===== src/rtl/cdc_level_fifo.sv =====
`default_nettype none
// ============================================================================
//  Module   : cdc_level_fifo
//  Purpose  : Single-clock FIFO with a registered occupancy counter,
//             threshold-based almost-full/almost-empty flags and sticky
//             overflow/underflow error flags.
//  Options  : CDC_LEVEL_FIFO_FWFT_EN - when defined, read_data is
//             first-word-fall-through (head word visible while non-empty);
//             otherwise read_data is registered with one-cycle read latency.
//  Revision : 1.0 - initial release
// ============================================================================
module cdc_level_fifo #(
    parameter int DATA_WIDTH    = 4,
    parameter int ADDRESS_WIDTH = 4
) (
    input  logic                    clk,
    input  logic                    rst_n,
    input  logic [DATA_WIDTH-1:0]   write_data,
    input  logic                    write_increment,
    input  logic                    read_increment,
    input  logic [ADDRESS_WIDTH:0]  afull_threshold,
    input  logic [ADDRESS_WIDTH:0]  aempty_threshold,
    input  logic                    clear_errors,
    output logic [DATA_WIDTH-1:0]   read_data,
    output logic                    empty,
    output logic                    full,
    output logic                    almost_empty,
    output logic                    almost_full,
    output logic [ADDRESS_WIDTH:0]  level,
    output logic                    overflow,
    output logic                    underflow
);

    localparam int                     c_depth_int = 1 << ADDRESS_WIDTH;
    localparam logic [ADDRESS_WIDTH:0] c_depth     = {1'b1, {ADDRESS_WIDTH{1'b0}}};

    logic [DATA_WIDTH-1:0]    r_mem [0:c_depth_int-1];
    logic [ADDRESS_WIDTH-1:0] r_wr_ptr;
    logic [ADDRESS_WIDTH-1:0] r_rd_ptr;
    logic [ADDRESS_WIDTH:0]   r_level;
    logic                     r_overflow;
    logic                     r_underflow;

    logic                     w_empty;
    logic                     w_full;
    logic                     w_wr_accept;
    logic                     w_rd_accept;
    logic                     w_ovf_event;
    logic                     w_udf_event;

    // Flags depend only on the registered level, never on the requests.
    assign w_empty      = (r_level == '0);
    assign w_full       = (r_level == c_depth);

    // Acceptance uses the pre-edge flags, so a full FIFO can still be read
    // and an empty FIFO can still be written in the same cycle.
    assign w_wr_accept  = write_increment && !w_full;
    assign w_rd_accept  = read_increment  && !w_empty;
    assign w_ovf_event  = write_increment && w_full;
    assign w_udf_event  = read_increment  && w_empty;

    assign empty        = w_empty;
    assign full         = w_full;
    assign almost_empty = (r_level <= aempty_threshold);
    assign almost_full  = (r_level >= afull_threshold);
    assign level        = r_level;
    assign overflow     = r_overflow;
    assign underflow    = r_underflow;

    // Storage array: written on accepted writes, intentionally never reset.
    always_ff @(posedge clk) begin
        if (w_wr_accept) begin
            r_mem[r_wr_ptr] <= write_data;
        end
    end

    // Pointers and occupancy advance together on the same edge.
    always_ff @(posedge clk or negedge rst_n) begin
        if (!rst_n) begin
            r_wr_ptr <= '0;
            r_rd_ptr <= '0;
            r_level  <= '0;
        end else begin
            if (w_wr_accept) begin
                r_wr_ptr <= r_wr_ptr + ADDRESS_WIDTH'(1);
            end
            if (w_rd_accept) begin
                r_rd_ptr <= r_rd_ptr + ADDRESS_WIDTH'(1);
            end
            if (w_wr_accept && !w_rd_accept) begin
                r_level <= r_level + (ADDRESS_WIDTH+1)'(1);
            end else if (w_rd_accept && !w_wr_accept) begin
                r_level <= r_level - (ADDRESS_WIDTH+1)'(1);
            end
        end
    end

    // Sticky error flags; a fresh error in the clearing cycle keeps the flag set.
    always_ff @(posedge clk or negedge rst_n) begin
        if (!rst_n) begin
            r_overflow  <= 1'b0;
            r_underflow <= 1'b0;
        end else begin
            r_overflow  <= w_ovf_event | (r_overflow  & ~clear_errors);
            r_underflow <= w_udf_event | (r_underflow & ~clear_errors);
        end
    end

`ifdef CDC_LEVEL_FIFO_FWFT_EN
    // Head word falls through whenever the FIFO holds data; zero when empty.
    assign read_data = w_empty ? '0 : r_mem[r_rd_ptr];
`else
    logic [DATA_WIDTH-1:0] r_read_data;

    // Registered read port: loads the head word on the accepting edge.
    always_ff @(posedge clk or negedge rst_n) begin
        if (!rst_n) begin
            r_read_data <= '0;
        end else if (w_rd_accept) begin
            r_read_data <= r_mem[r_rd_ptr];
        end
    end

    assign read_data = r_read_data;
`endif

endmodule
`default_nettype wire


===== config.mk =====
export PLATFORM = ihp-sg13g2
export DESIGN_NAME = cdc_level_fifo
export DESIGN_NICKNAME = d
export VERILOG_FILES = /design/src/rtl/cdc_level_fifo.sv
export SDC_FILE = /design/constraint.sdc
export NUM_CORES = 1
export LEC_CHECK = 0
export ABC_CLOCK_PERIOD_IN_PS = 4100
export BUFFER_PORTS_ARGS = -buffer_cell sg13g2_buf_2
export CAP_MARGIN = 20
export CORE_MARGIN = 18
export CORE_UTILIZATION = 45
export DETAILED_ROUTE_END_ITERATION = 10
export PLACE_DENSITY_LB_ADDON = 0.05
export SLEW_MARGIN = 20
export SYNTH_ARGS = -nofsm -noshare
export SYNTH_HDL_FRONTEND = slang
export SYNTH_SLANG_ARGS = --single-unit

===== constraint.sdc =====
create_clock -name clk -period 4.1 [get_ports clk]
set_input_delay 0.205 -clock clk [delete_from_list [all_inputs] [get_ports clk]]
set_output_delay 0.205 -clock clk [all_outputs]
set_load 0.01 [all_outputs]

# Yosys cells after proc, flatten, opt, wreduce, memory -nomap -nowiden
# Memories as Yosys holds them, arrays and structs flattened. A register that Yosys moved wholly into a read port is not among the register bits.
# Cells that the tools add are included.
[op_classes] n_lt_le_gt_ge=2 eq_ne=1 mux=4 add_sub_neg=4 bitwise_logic=5 n_reduce_logical=13
[op_table] operator="two-way mux 5 bit" n=2
[op_table] operator="adder 4 x 1 -> 4 bit (second input constant)" n=2
[op_table] operator="logical AND 1 bit" n=6
[op_table] operator="adder 5 x 1 -> 5 bit (second input constant)" n=1
[op_table] operator="== test 5 bit (second input constant)" n=1
[op_table] operator=">= comparator 5 bit" n=1
[op_table] operator="less-or-equal comparator 5 bit" n=1
[op_table] operator="zero test 1 bit" n=5
[op_table] operator="zero test 5 bit" n=1
[op_table] operator="subtractor 5 x 1 -> 5 bit (second input constant)" n=1
[op_table] operator="AND 1 bit" n=2
[op_table] operator="two-way mux 1 bit" n=2
[op_table] operator="OR 1 bit" n=2
[op_table] operator="nonzero test 2 bit" n=1
[op_table] operator="NOT 1 bit" n=1
[word_totals] inputBits=19 output_inout_bits=15 ram_bits=64 memories=1 word_cells=35 regBits=15
[mem_list] name="r_mem" words=16 width=4 rd=1 rd_ports_with_merged_regs=1 write_ports=1 line="37" text="logic [DATA_WIDTH-1:0] r_mem [0:c_depth_int-1];"

# Longest topological paths before layout
# Gate-level depths: netlist of the first run.
[depth] ltp_word=7 mapped_depth=7 mapped_depth_nobuf=5

# Worst setup path after synthesis of the first run
# OpenSTA, ideal clock, no wires.
[synth_timing] path_type="reg-to-reg" start="reg r_level[3] (netlist: level[3])" end="mem r_mem[13][0]" n_path_buf=1 period_less_slack_ns=1.330 path_slack_ns=2.770 t_required_ns=3.978 stages_incl_launch_ff=6 arrival_time_ns=1.208 setup_ns=0.122 path_cell_list="dfrbpq_1 -> or4_1 -> buf_4 -> o21ai_1 -> nor4_1 -> mux2_1"
[synth_between] elab_chain_cells=5
[synth_lines] item="start, declared" line="40" text="logic [ADDRESS_WIDTH:0] r_level;"
[synth_lines] item="start signal, assigned" line="91" text="r_level <= r_level + (ADDRESS_WIDTH+1)'(1);"
[synth_lines] item="start signal, assigned" line="93" text="r_level <= r_level - (ADDRESS_WIDTH+1)'(1);"
[synth_lines] item="== test 5 bit" line="53" text="assign w_full = (r_level == c_depth);"
[synth_lines] item="zero test 1 bit" line="57" text="assign w_wr_accept = write_increment && !w_full;"
[synth_lines] item="logical AND 1 bit" line="57"
[synth_lines] item="two-way mux 1 bit" line="72" text="if (w_wr_accept) begin"
[synth_lines] item="two-way mux 1 bit (not written as such)" line="73" text="r_mem[r_wr_ptr] <= write_data;"
[synth_lines] item="end, declared" line="37"
# No other way between the ends.

# Worst setup path after layout of the first run
[layout_timing] start="reg r_level[3] (netlist: level[3])" end="mem r_mem[13][2]"
# Same word-level chain as after synthesis.

==> results of run 1 <==
[through the flow]
step	instances	utilization [%]	hold WS (ns)
after floorplan	376	-	0.299
after global placement	414	51.2	0.309
after detailed placement	414	51.2	0.311
after CTS	444	54.1	0.0737
after global routing	444	54.1	0.0532
final	444	54.1	0.0849
[how the worst min path moves through the flow]
stage                                     start                endpoint  slack [ns]  cells past startpoint
after floorplan                           rst_n    level[0]$_DFFE_PN0P_        0.30                      0
after global placement    r_mem[6][1]$_DFFE_PP_   r_mem[6][1]$_DFFE_PP_        0.31                      1
after detailed placement  r_mem[9][1]$_DFFE_PP_   r_mem[9][1]$_DFFE_PP_        0.31                      1
after CTS                         write_data[1]  r_mem[14][1]$_DFFE_PP_        0.07                      2
after global routing              write_data[1]  r_mem[14][1]$_DFFE_PP_        0.05                      2
final                             write_data[3]   r_mem[8][3]$_DFFE_PP_        0.08                      2
[routing by layer]
metal   wire length [um]  global-route usage [%]  up-vias
Metal5                 1                       0        -
Metal4                70                       0        2
Metal3              5780                    11.2       18
Metal2              6210                    15.4     1153
Metal1                 -                       -     1398
[cell usage in the layout, fill, tap and decap left out, types with 4 or more instances in the layout]
master           instances
sg13g2_buf_2            33
sg13g2_buf_8            16
sg13g2_nand2_1          14
sg13g2_inv_1            23
sg13g2_a22oi_1           4
sg13g2_o21ai_1          12
sg13g2_mux4_1           16
sg13g2_dfrbpq_1         83
sg13g2_a21oi_1          11
sg13g2_nor2_1            9
sg13g2_nor2b_1          15
sg13g2_xnor2_1          10
sg13g2_tiehi            64
sg13g2_nand2b_1          4
sg13g2_buf_1            22
sg13g2_mux2_1           75
[logic make-up (layout without fill, tap and decap cells)]
group / count (synthesis) / in the layout / share of synthesized area, %
flip-flops: 83 / 83 / 55.3
other: 1 / 64 / 0.0987
AND/OR/NAND/NOR: 66 / 66 / 8.29
buffers and inverters: 28 / 96 / 2.79
AO/OA/AOI/OAI: 32 / 32 / 4.37
XOR/XNOR: 12 / 12 / 2.37
multiplexers: 91 / 91 / 26.8
[area by class of cell]
cell class              instances  area [um^2]  share of cell area, %
tie cells                      64          464                   5.41
flip-flops and latches         83         4070                   47.3
inverters                      11         61.7                  0.718
multi-input cells             201         3080                   35.8
repair buffers                 55          459                   5.34
clock buffers                  17          392                   4.56
clock inverters                13         70.8                  0.824
[sequential cells by signal, indices dropped and copies added (netlist names)]
signal and cells:
underflow 1, r_mem 64, r_rd_ptr 4, r_wr_ptr 4, read_data 4, overflow 1, level 5
[power groups by stage]
stage	Sequential, mW	Clock [mW]	Combinational [mW]
floorplan	1.74	0	0.749
global placement	1.81	0	0.924
detailed placement	1.81	0	0.933
CTS	1.79	0.539	0.942
global route	1.83	0.571	1.03
finish	1.79	0.529	0.928
==> run_results.csv, run 1 <==
group,metric,value,unit
outcome,outcome,"complete, but fails checks",
outcome,failed_checks,"max-fanout violations",
synth,synth.yosys.seq_area_share,55.3,%
sta,layout_worst_path_cycle_share,42.2,%
clock_network,clk-insertion-delay-late,0.34,ns
routing,via_count,2571,
sta,finClkSkew,0.00406,ns
cells_and_area,diodes,0,
floorplan,fp.coreArea,0.0159,mm^2
grt,grt_pass1_wl,19.1,mm
worst_setup_path,bufs_and_invs_on_worst_path,0,
worst_setup_path,reg2reg_from,"level[3]$_DFFE_PN0P_",
grt,grt.overflow.total,0,
floorplan,die_height,164,um
worst_setup_path,timing.critical_path.depth,4,
clock_network,cts_tree,"built",
clock_network,cts.repair.resized,0,
cells_and_area,fillers,850,
worst_setup_path,cp-start-kind,"flop",
clock_network,ctsLongestPathBuffers,2,
routing,post_detailed_route_via_to_cell_ratio,5.79,
worst_setup_path,worstRegToRegCells,4,
worst_setup_path,cp_slowest_stage_delay,0.56,ns
power,vdd_ir_drop_max,3.35,mV
worst_setup_path,cp_cell_sequence,"or4_1, o21ai_1, nor4_1, mux2_1",
sta,setup_viol_count_final,0,
synth,synth_register_bits,83,
cells_and_area,final_layout_size_suffix_gt1_share,12.8,%
power,power.combinational.fraction,28.6,%
floorplan,num_rows,33,
worst_setup_path,regToRegSetupSlack,2.37,ns
floorplan,die_area,0.0268,mm^2
power,cellPowerDensity,378,mW/mm^2
clock_network,cts_inserted_buffers,17,
synth,synthTopCellsByCount,"sg13g2_dfrbpq_1 (83), sg13g2_mux2_1 (75), sg13g2_mux4_1 (16)",
placed_design,gp_routability_congestion,0.436,
grt,vias_in_the_first_global_route,2854,
power,power_switching_share,23.5,%
floorplan,chipWidth,164,um
worst_setup_path,critical-path-top-delay-family,"simple AND/OR/NAND/NOR gates",
synth,synth_top_area_share,55.3,%
clock_network,cts_post_setup_buffers_inserted,0,
grt,antenna_found_initial,0,
clock_network,clkSlewWorstSetupHoldPaths,0.04,ns
grt,global_route.usage.total,6.54,%
routing,routed_wl,12.1,mm
worst_setup_path,critical_path.endpoint,"r_mem[13][2]$_DFFE_PP_",
worst_setup_path,critical_path_required,4.32,ns
sta,achievable_freq,578,MHz
clock_network,cts.htree.levels,4,
worst_setup_path,timing.setup.critical_path_class,"reg -> reg",
synth,syn_area,0.00735,mm^2
power,cellLeakagePower,504,nW
routing,dr.pass1.iters,4,
power,share_clk_of_total_power,16.3,%
floorplan,num_io_pins,34,
routing,drt_first_iter_violations,131,
sta,fanout_violations,1,
floorplan,start_util,46.3,%
synth,syn-mean-instance-area,23.5,um^2
synth,ranking_of_synthesized_cells_by_area,"sg13g2_dfrbpq_1 (55%), sg13g2_mux2_1 (19%), sg13g2_mux4_1 (8.3%), sg13g2_xnor2_1 (2.0%), sg13g2_nor2b_1 (1.9%)",
power,seqPwrFrac,55.1,%
clock_network,num_clock_sinks,83,
synth,ys_types,31,
worst_hold_path,hp-class,"in -> reg",
power,power_report.internal_total,2.48,mW
run,drv_cap,0,
synth,syn-instance-count,313,
clock_network,number_of_buffers_added_to_fix_hold_violations_after_cts,0,
routing,detail_route.wl_per_cell,27.2,um
cells_and_area,post-route-cell-area,0.00859,mm^2
sta,slew_headroom,75.7,%
sta,worst_slew_pin_slew,0.610,ns
placed_design,hpwl,9.05,mm
synth,synth_warnings,1,
floorplan,tap-cell-count,0,
cells_and_area,layout-area-overhead-vs-synth,16.8,%
routing,ant_nets,0,
clock_network,root_buffer_selected_by_cts,"sg13g2_buf_4",
worst_setup_path,timing.critical_path.to_type,"flop",
cells_and_area,nets,452,
sta,setup_tns,0,ns
sta,finalMaxSlewViolations,0,
grt,grt_start_max_net_pins,17,
sta,hold_violations,0,
synth,synth_top_area_cell,"sg13g2_dfrbpq_1",
placed_design,detailed_place.area,0.00813,mm^2
synth,most_numerous_cell_in_the_yosys_netlist,"sg13g2_dfrbpq_1",
sta,final_worst_path_period_need,1.73,ns
worst_setup_path,worstPathArrival,1.95,ns
sta,post-route-worst-setup-slack,2.37,ns
placed_design,place_ws,2.40,ns
routing,drc_errors,0,
power,power_switching,0.763,mW
synth,dominantRegCellSynth,"sg13g2_dfrbpq_1",
worst_setup_path,startpoint,"level[3]$_DFFE_PN0P_",
sta,setup_repair_after_global_routing_missed_its_margin,"false",
worst_setup_path,regToRegEndpoint,"r_mem[13][2]$_DFFE_PP_",
worst_setup_path,cpMaxStageDelayCell,"sg13g2_nor4_1",
placed_design,numPortBuffers,33,
power,total_power,3.24,mW
worst_setup_path,critical_path.max_fanout,8,
No activity file was read; power rests on OpenSTA's default activity.
==> run 2, diff against run 1 <==
- ABC_AREA: not set -> 1
- ABC_CLOCK_PERIOD_IN_PS: 4100 -> 1400
- clock period: 4.1 -> 1.4 ns (I/O delays scaled with it)
==> run_results.csv, run 2 <==
group,metric,value,unit
routing,via_count,3513,
routing,drc_errors,0,
grt,antenna_found_initial,0,
synth,syn_area,0.00739,mm^2
sta,layout_worst_path_cycle_share,92.9,%
power,power_report.internal_total,6.68,mW
cells_and_area,diodes,0,
sta,setup_tns,0,ns
clock_network,cts_tree,"built",
cells_and_area,layout-area-overhead-vs-synth,21.6,%
run,drv_cap,0,
clock_network,root_buffer_selected_by_cts,"sg13g2_buf_4",
synth,synth_warnings,1,
worst_hold_path,hp-class,"in -> reg",
sta,post-route-worst-setup-slack,0.0993,ns
power,share_clk_of_total_power,16.4,%
routing,detail_route.wl_per_cell,22.4,um
clock_network,clk-insertion-delay-late,0.34,ns
floorplan,num_io_pins,34,
sta,worst_slew_pin_slew,0.379,ns
sta,finalMaxSlewViolations,0,
worst_setup_path,cp_cell_sequence,"nor2_2, nand2_1, nor2b_2, nor2b_2, inv_2, nor3_2, buf_1, nand2_2, buf_4, o21ai_1",
placed_design,gp_routability_congestion,0.462,
worst_setup_path,cpMaxStageDelayCell,"sg13g2_dfrbpq_1",
synth,synth_top_area_cell,"sg13g2_dfrbpq_1",
cells_and_area,largest_reg_flops,64,
worst_setup_path,worstRegToRegCells,10,
synth,synthTopCellsByCount,"sg13g2_nand2_1 (96), sg13g2_o21ai_1 (88), sg13g2_dfrbpq_1 (83)",
routing,dr.pass1.iters,4,
placed_design,numPortBuffers,33,
floorplan,tap-cell-count,0,
worst_setup_path,path_common_cell,"sg13g2_nor2b_2",
worst_setup_path,regToRegSetupSlack,0.1,ns
placed_design,place_ws,0.0627,ns
clock_network,cts_inserted_buffers,17,
worst_setup_path,worstPathArrival,1.51,ns
cells_and_area,most-common-layout-cells,"sg13g2_nand2_1 (96), sg13g2_o21ai_1 (88), sg13g2_dfrbpq_1 (82), sg13g2_tiehi (64), sg13g2_buf_2 (41)",
routing,routed_wl,14.1,mm
placed_design,place_inst,579,
floorplan,fp.coreArea,0.0159,mm^2
power,seqPwrFrac,54.8,%
power,power_switching,2.66,mW
cells_and_area,final_layout_size_suffix_gt1_share,16.3,%
worst_hold_path,hold_end,"r_mem[15][1]$_DFFE_PP_",
worst_setup_path,critical_path.max_fanout,8,
floorplan,start_util,46.4,%
grt,grt_pass1_wl,22.4,mm
power,power.combinational.fraction,28.8,%
synth,synth_register_bits,83,
worst_setup_path,reg2reg_from,"level[2]$_DFFE_PN0P_",
clock_network,cts.htree.levels,4,
worst_hold_path,min-delay-start,"write_data[1]",
sta,achievable_freq,769,MHz
sta,finClkSkew,0.00675,ns
routing,post_detailed_route_via_to_cell_ratio,5.60,
synth,ys_types,25,
synth,dominantRegCellSynth,"sg13g2_dfrbpq_1",
power,cellPowerDensity,1040,mW/mm^2
floorplan,die_area,0.0269,mm^2
grt,vias_in_the_first_global_route,3644,
grt,global_route.usage.total,7.45,%
worst_setup_path,cp-start-kind,"flop",
cells_and_area,mostFrequentLayoutCell,"sg13g2_nand2_1",
synth,syn-instance-count,465,
grt,grt_start_max_net_pins,17,
worst_setup_path,regToRegEndpoint,"r_mem[5][0]$_DFFE_PP_",
floorplan,chipWidth,164,um
power,vdd_ir_drop_max,68.0,mV
worst_setup_path,cp_slowest_stage_delay,0.25,ns
power,cellLeakagePower,471,nW
outcome,outcome,"complete, but fails checks",
synth,synth_top_area_share,55.0,%
routing,drt_first_iter_violations,128,
clock_network,clkSlewWorstSetupHoldPaths,0.04,ns
sta,hold-worst-slack,0.0554,ns
synth,most_numerous_cell_in_the_yosys_netlist,"sg13g2_nand2_1",
floorplan,num_rows,33,
placed_design,hpwl,10.5,mm
synth,ranking_of_synthesized_cells_by_area,"sg13g2_dfrbpq_1 (55%), sg13g2_o21ai_1 (11%), sg13g2_nand2_1 (9.4%), sg13g2_nand3_1 (4.9%), sg13g2_nand2b_1 (3.6%)",
power,power_switching_share,28.5,%
cells_and_area,nets,635,
floorplan,die_height,164,um
cells_and_area,fillers,938,
worst_setup_path,critical-path-top-delay-family,"simple AND/OR/NAND/NOR gates",
clock_network,num_clock_sinks,83,
routing,ant_nets,0,
cells_and_area,final_core_utilization,56.4,%
sta,fanout_violations,1,
cells_and_area,layout.cells.non_filler,627,
synth,synth.yosys.seq_area_share,55.0,%
sta,final_worst_path_period_need,1.30,ns
sta,setup_viol_count_final,0,
outcome,failed_checks,"max-fanout violations",
worst_setup_path,timing.critical_path.to_type,"flop",
worst_hold_path,hold_path_stages,3,
worst_setup_path,timing.setup.critical_path_class,"reg -> reg",
grt,grt.overflow.total,0,
clock_network,ctsLongestPathBuffers,2,
worst_setup_path,critical_path_required,1.61,ns
sta,slew_headroom,84.9,%
worst_setup_path,startpoint,"level[2]$_DFFE_PN0P_",
cells_and_area,register_with_the_most_flip_flops,"r_mem",
sta,hold_violations,0,
synth,syn-mean-instance-area,15.9,um^2
worst_setup_path,bufs_and_invs_on_worst_path,3,
## run 2: cell types whose count changed after synthesis, sizes merged, moves of 4 or more
| cell | change |
|---|---|
| inv | +21 |
| nor2b | -11 |
| xnor2 | -7 |
| nand3 | +37 |
| mux2 | -75 |
| nand2b | +26 |
| a21oi | +9 |
| o21ai | +76 |
| mux4 | -16 |
| nand2 | +99 |
| buf | -4 |
| a22oi | +5 |
## run 2: through the flow
step           total power, mW  cell area [um^2]
2_1_floorplan             6.82              7850
3_3_place_gp              7.65              8250
3_5_place_dp              7.71              8250
4_1_cts                   9.28              8790
5_1_grt                   9.93              8980
6_report                  9.35              8980
## run 2: power by group through the flow
stage | Sequential, mW | Clock [mW] | Combinational (mW)
floorplan | 5.04 | 0 | 1.78
global placement | 5.13 | 0 | 2.52
detailed placement | 5.15 | 0 | 2.56
CTS | 5.12 | 1.57 | 2.59
global route | 5.22 | 1.67 | 3.05
finish | 5.12 | 1.53 | 2.69
## run 2: logic make-up (layout without fill, tap and decap cells)
group	Yosys count	count (layout)	synth area share, %
DFF	83	83	55.0
AOI/OAI and AO/OA	123	123	15.7
and+or+nand+nor	209	209	24.2
buffers and inverters	45	144	4.15
other	1	64	0.0982
xor gates and xnor gates	4	4	0.786
## run 2: routing by layer
metal	wire length, um	global-route usage [%]
Metal4	100	0
Metal5	0	0
Metal2	7130	17.4
Metal3	6820	12.9
## run 2: timing repair
| action | in CTS | in global routing |
|---|---|---|
| endpoints found under the setup margin | 0 | 62 |
| hold endpoints to repair | 7 | 0 |
| gates resized for setup | 0 | 6 |
| hold buffers | 5 | 0 |
| setup buffers | 0 | 13 |
## run 2: cell type report
cell class	count	area [um^2]	area share, %
clock buffer	17	392	4.36
clock inverter	13	70.8	0.788
inverter	32	183	2.04
multi-input combinational	336	3010	33.5
sequential	83	4070	45.3
tie	64	464	5.17
timing repair buffer	82	793	8.82
## run 2: worst max-delay path by stage
stage	cells past startpoint	end	slack, ns
5_1_grt	12	level[4]$_DFFE_PN0P_	-0.03
2_1_floorplan	13	level[4]$_DFFE_PN0P_	0.24
6_report	10	r_mem[5][0]$_DFFE_PP_	0.1
4_1_cts	8	r_mem[1][0]$_DFFE_PP_	0.06
3_5_place_dp	8	r_mem[1][0]$_DFFE_PP_	0.06
3_3_place_gp	8	read_data[3]$_DFFE_PN0P_	0.11
## run 2: worst min-delay path, cell delays in order
cell	delay, ns
sg13g2_buf_2	0.06
sg13g2_inv_1	0.14
sg13g2_o21ai_1	0.10
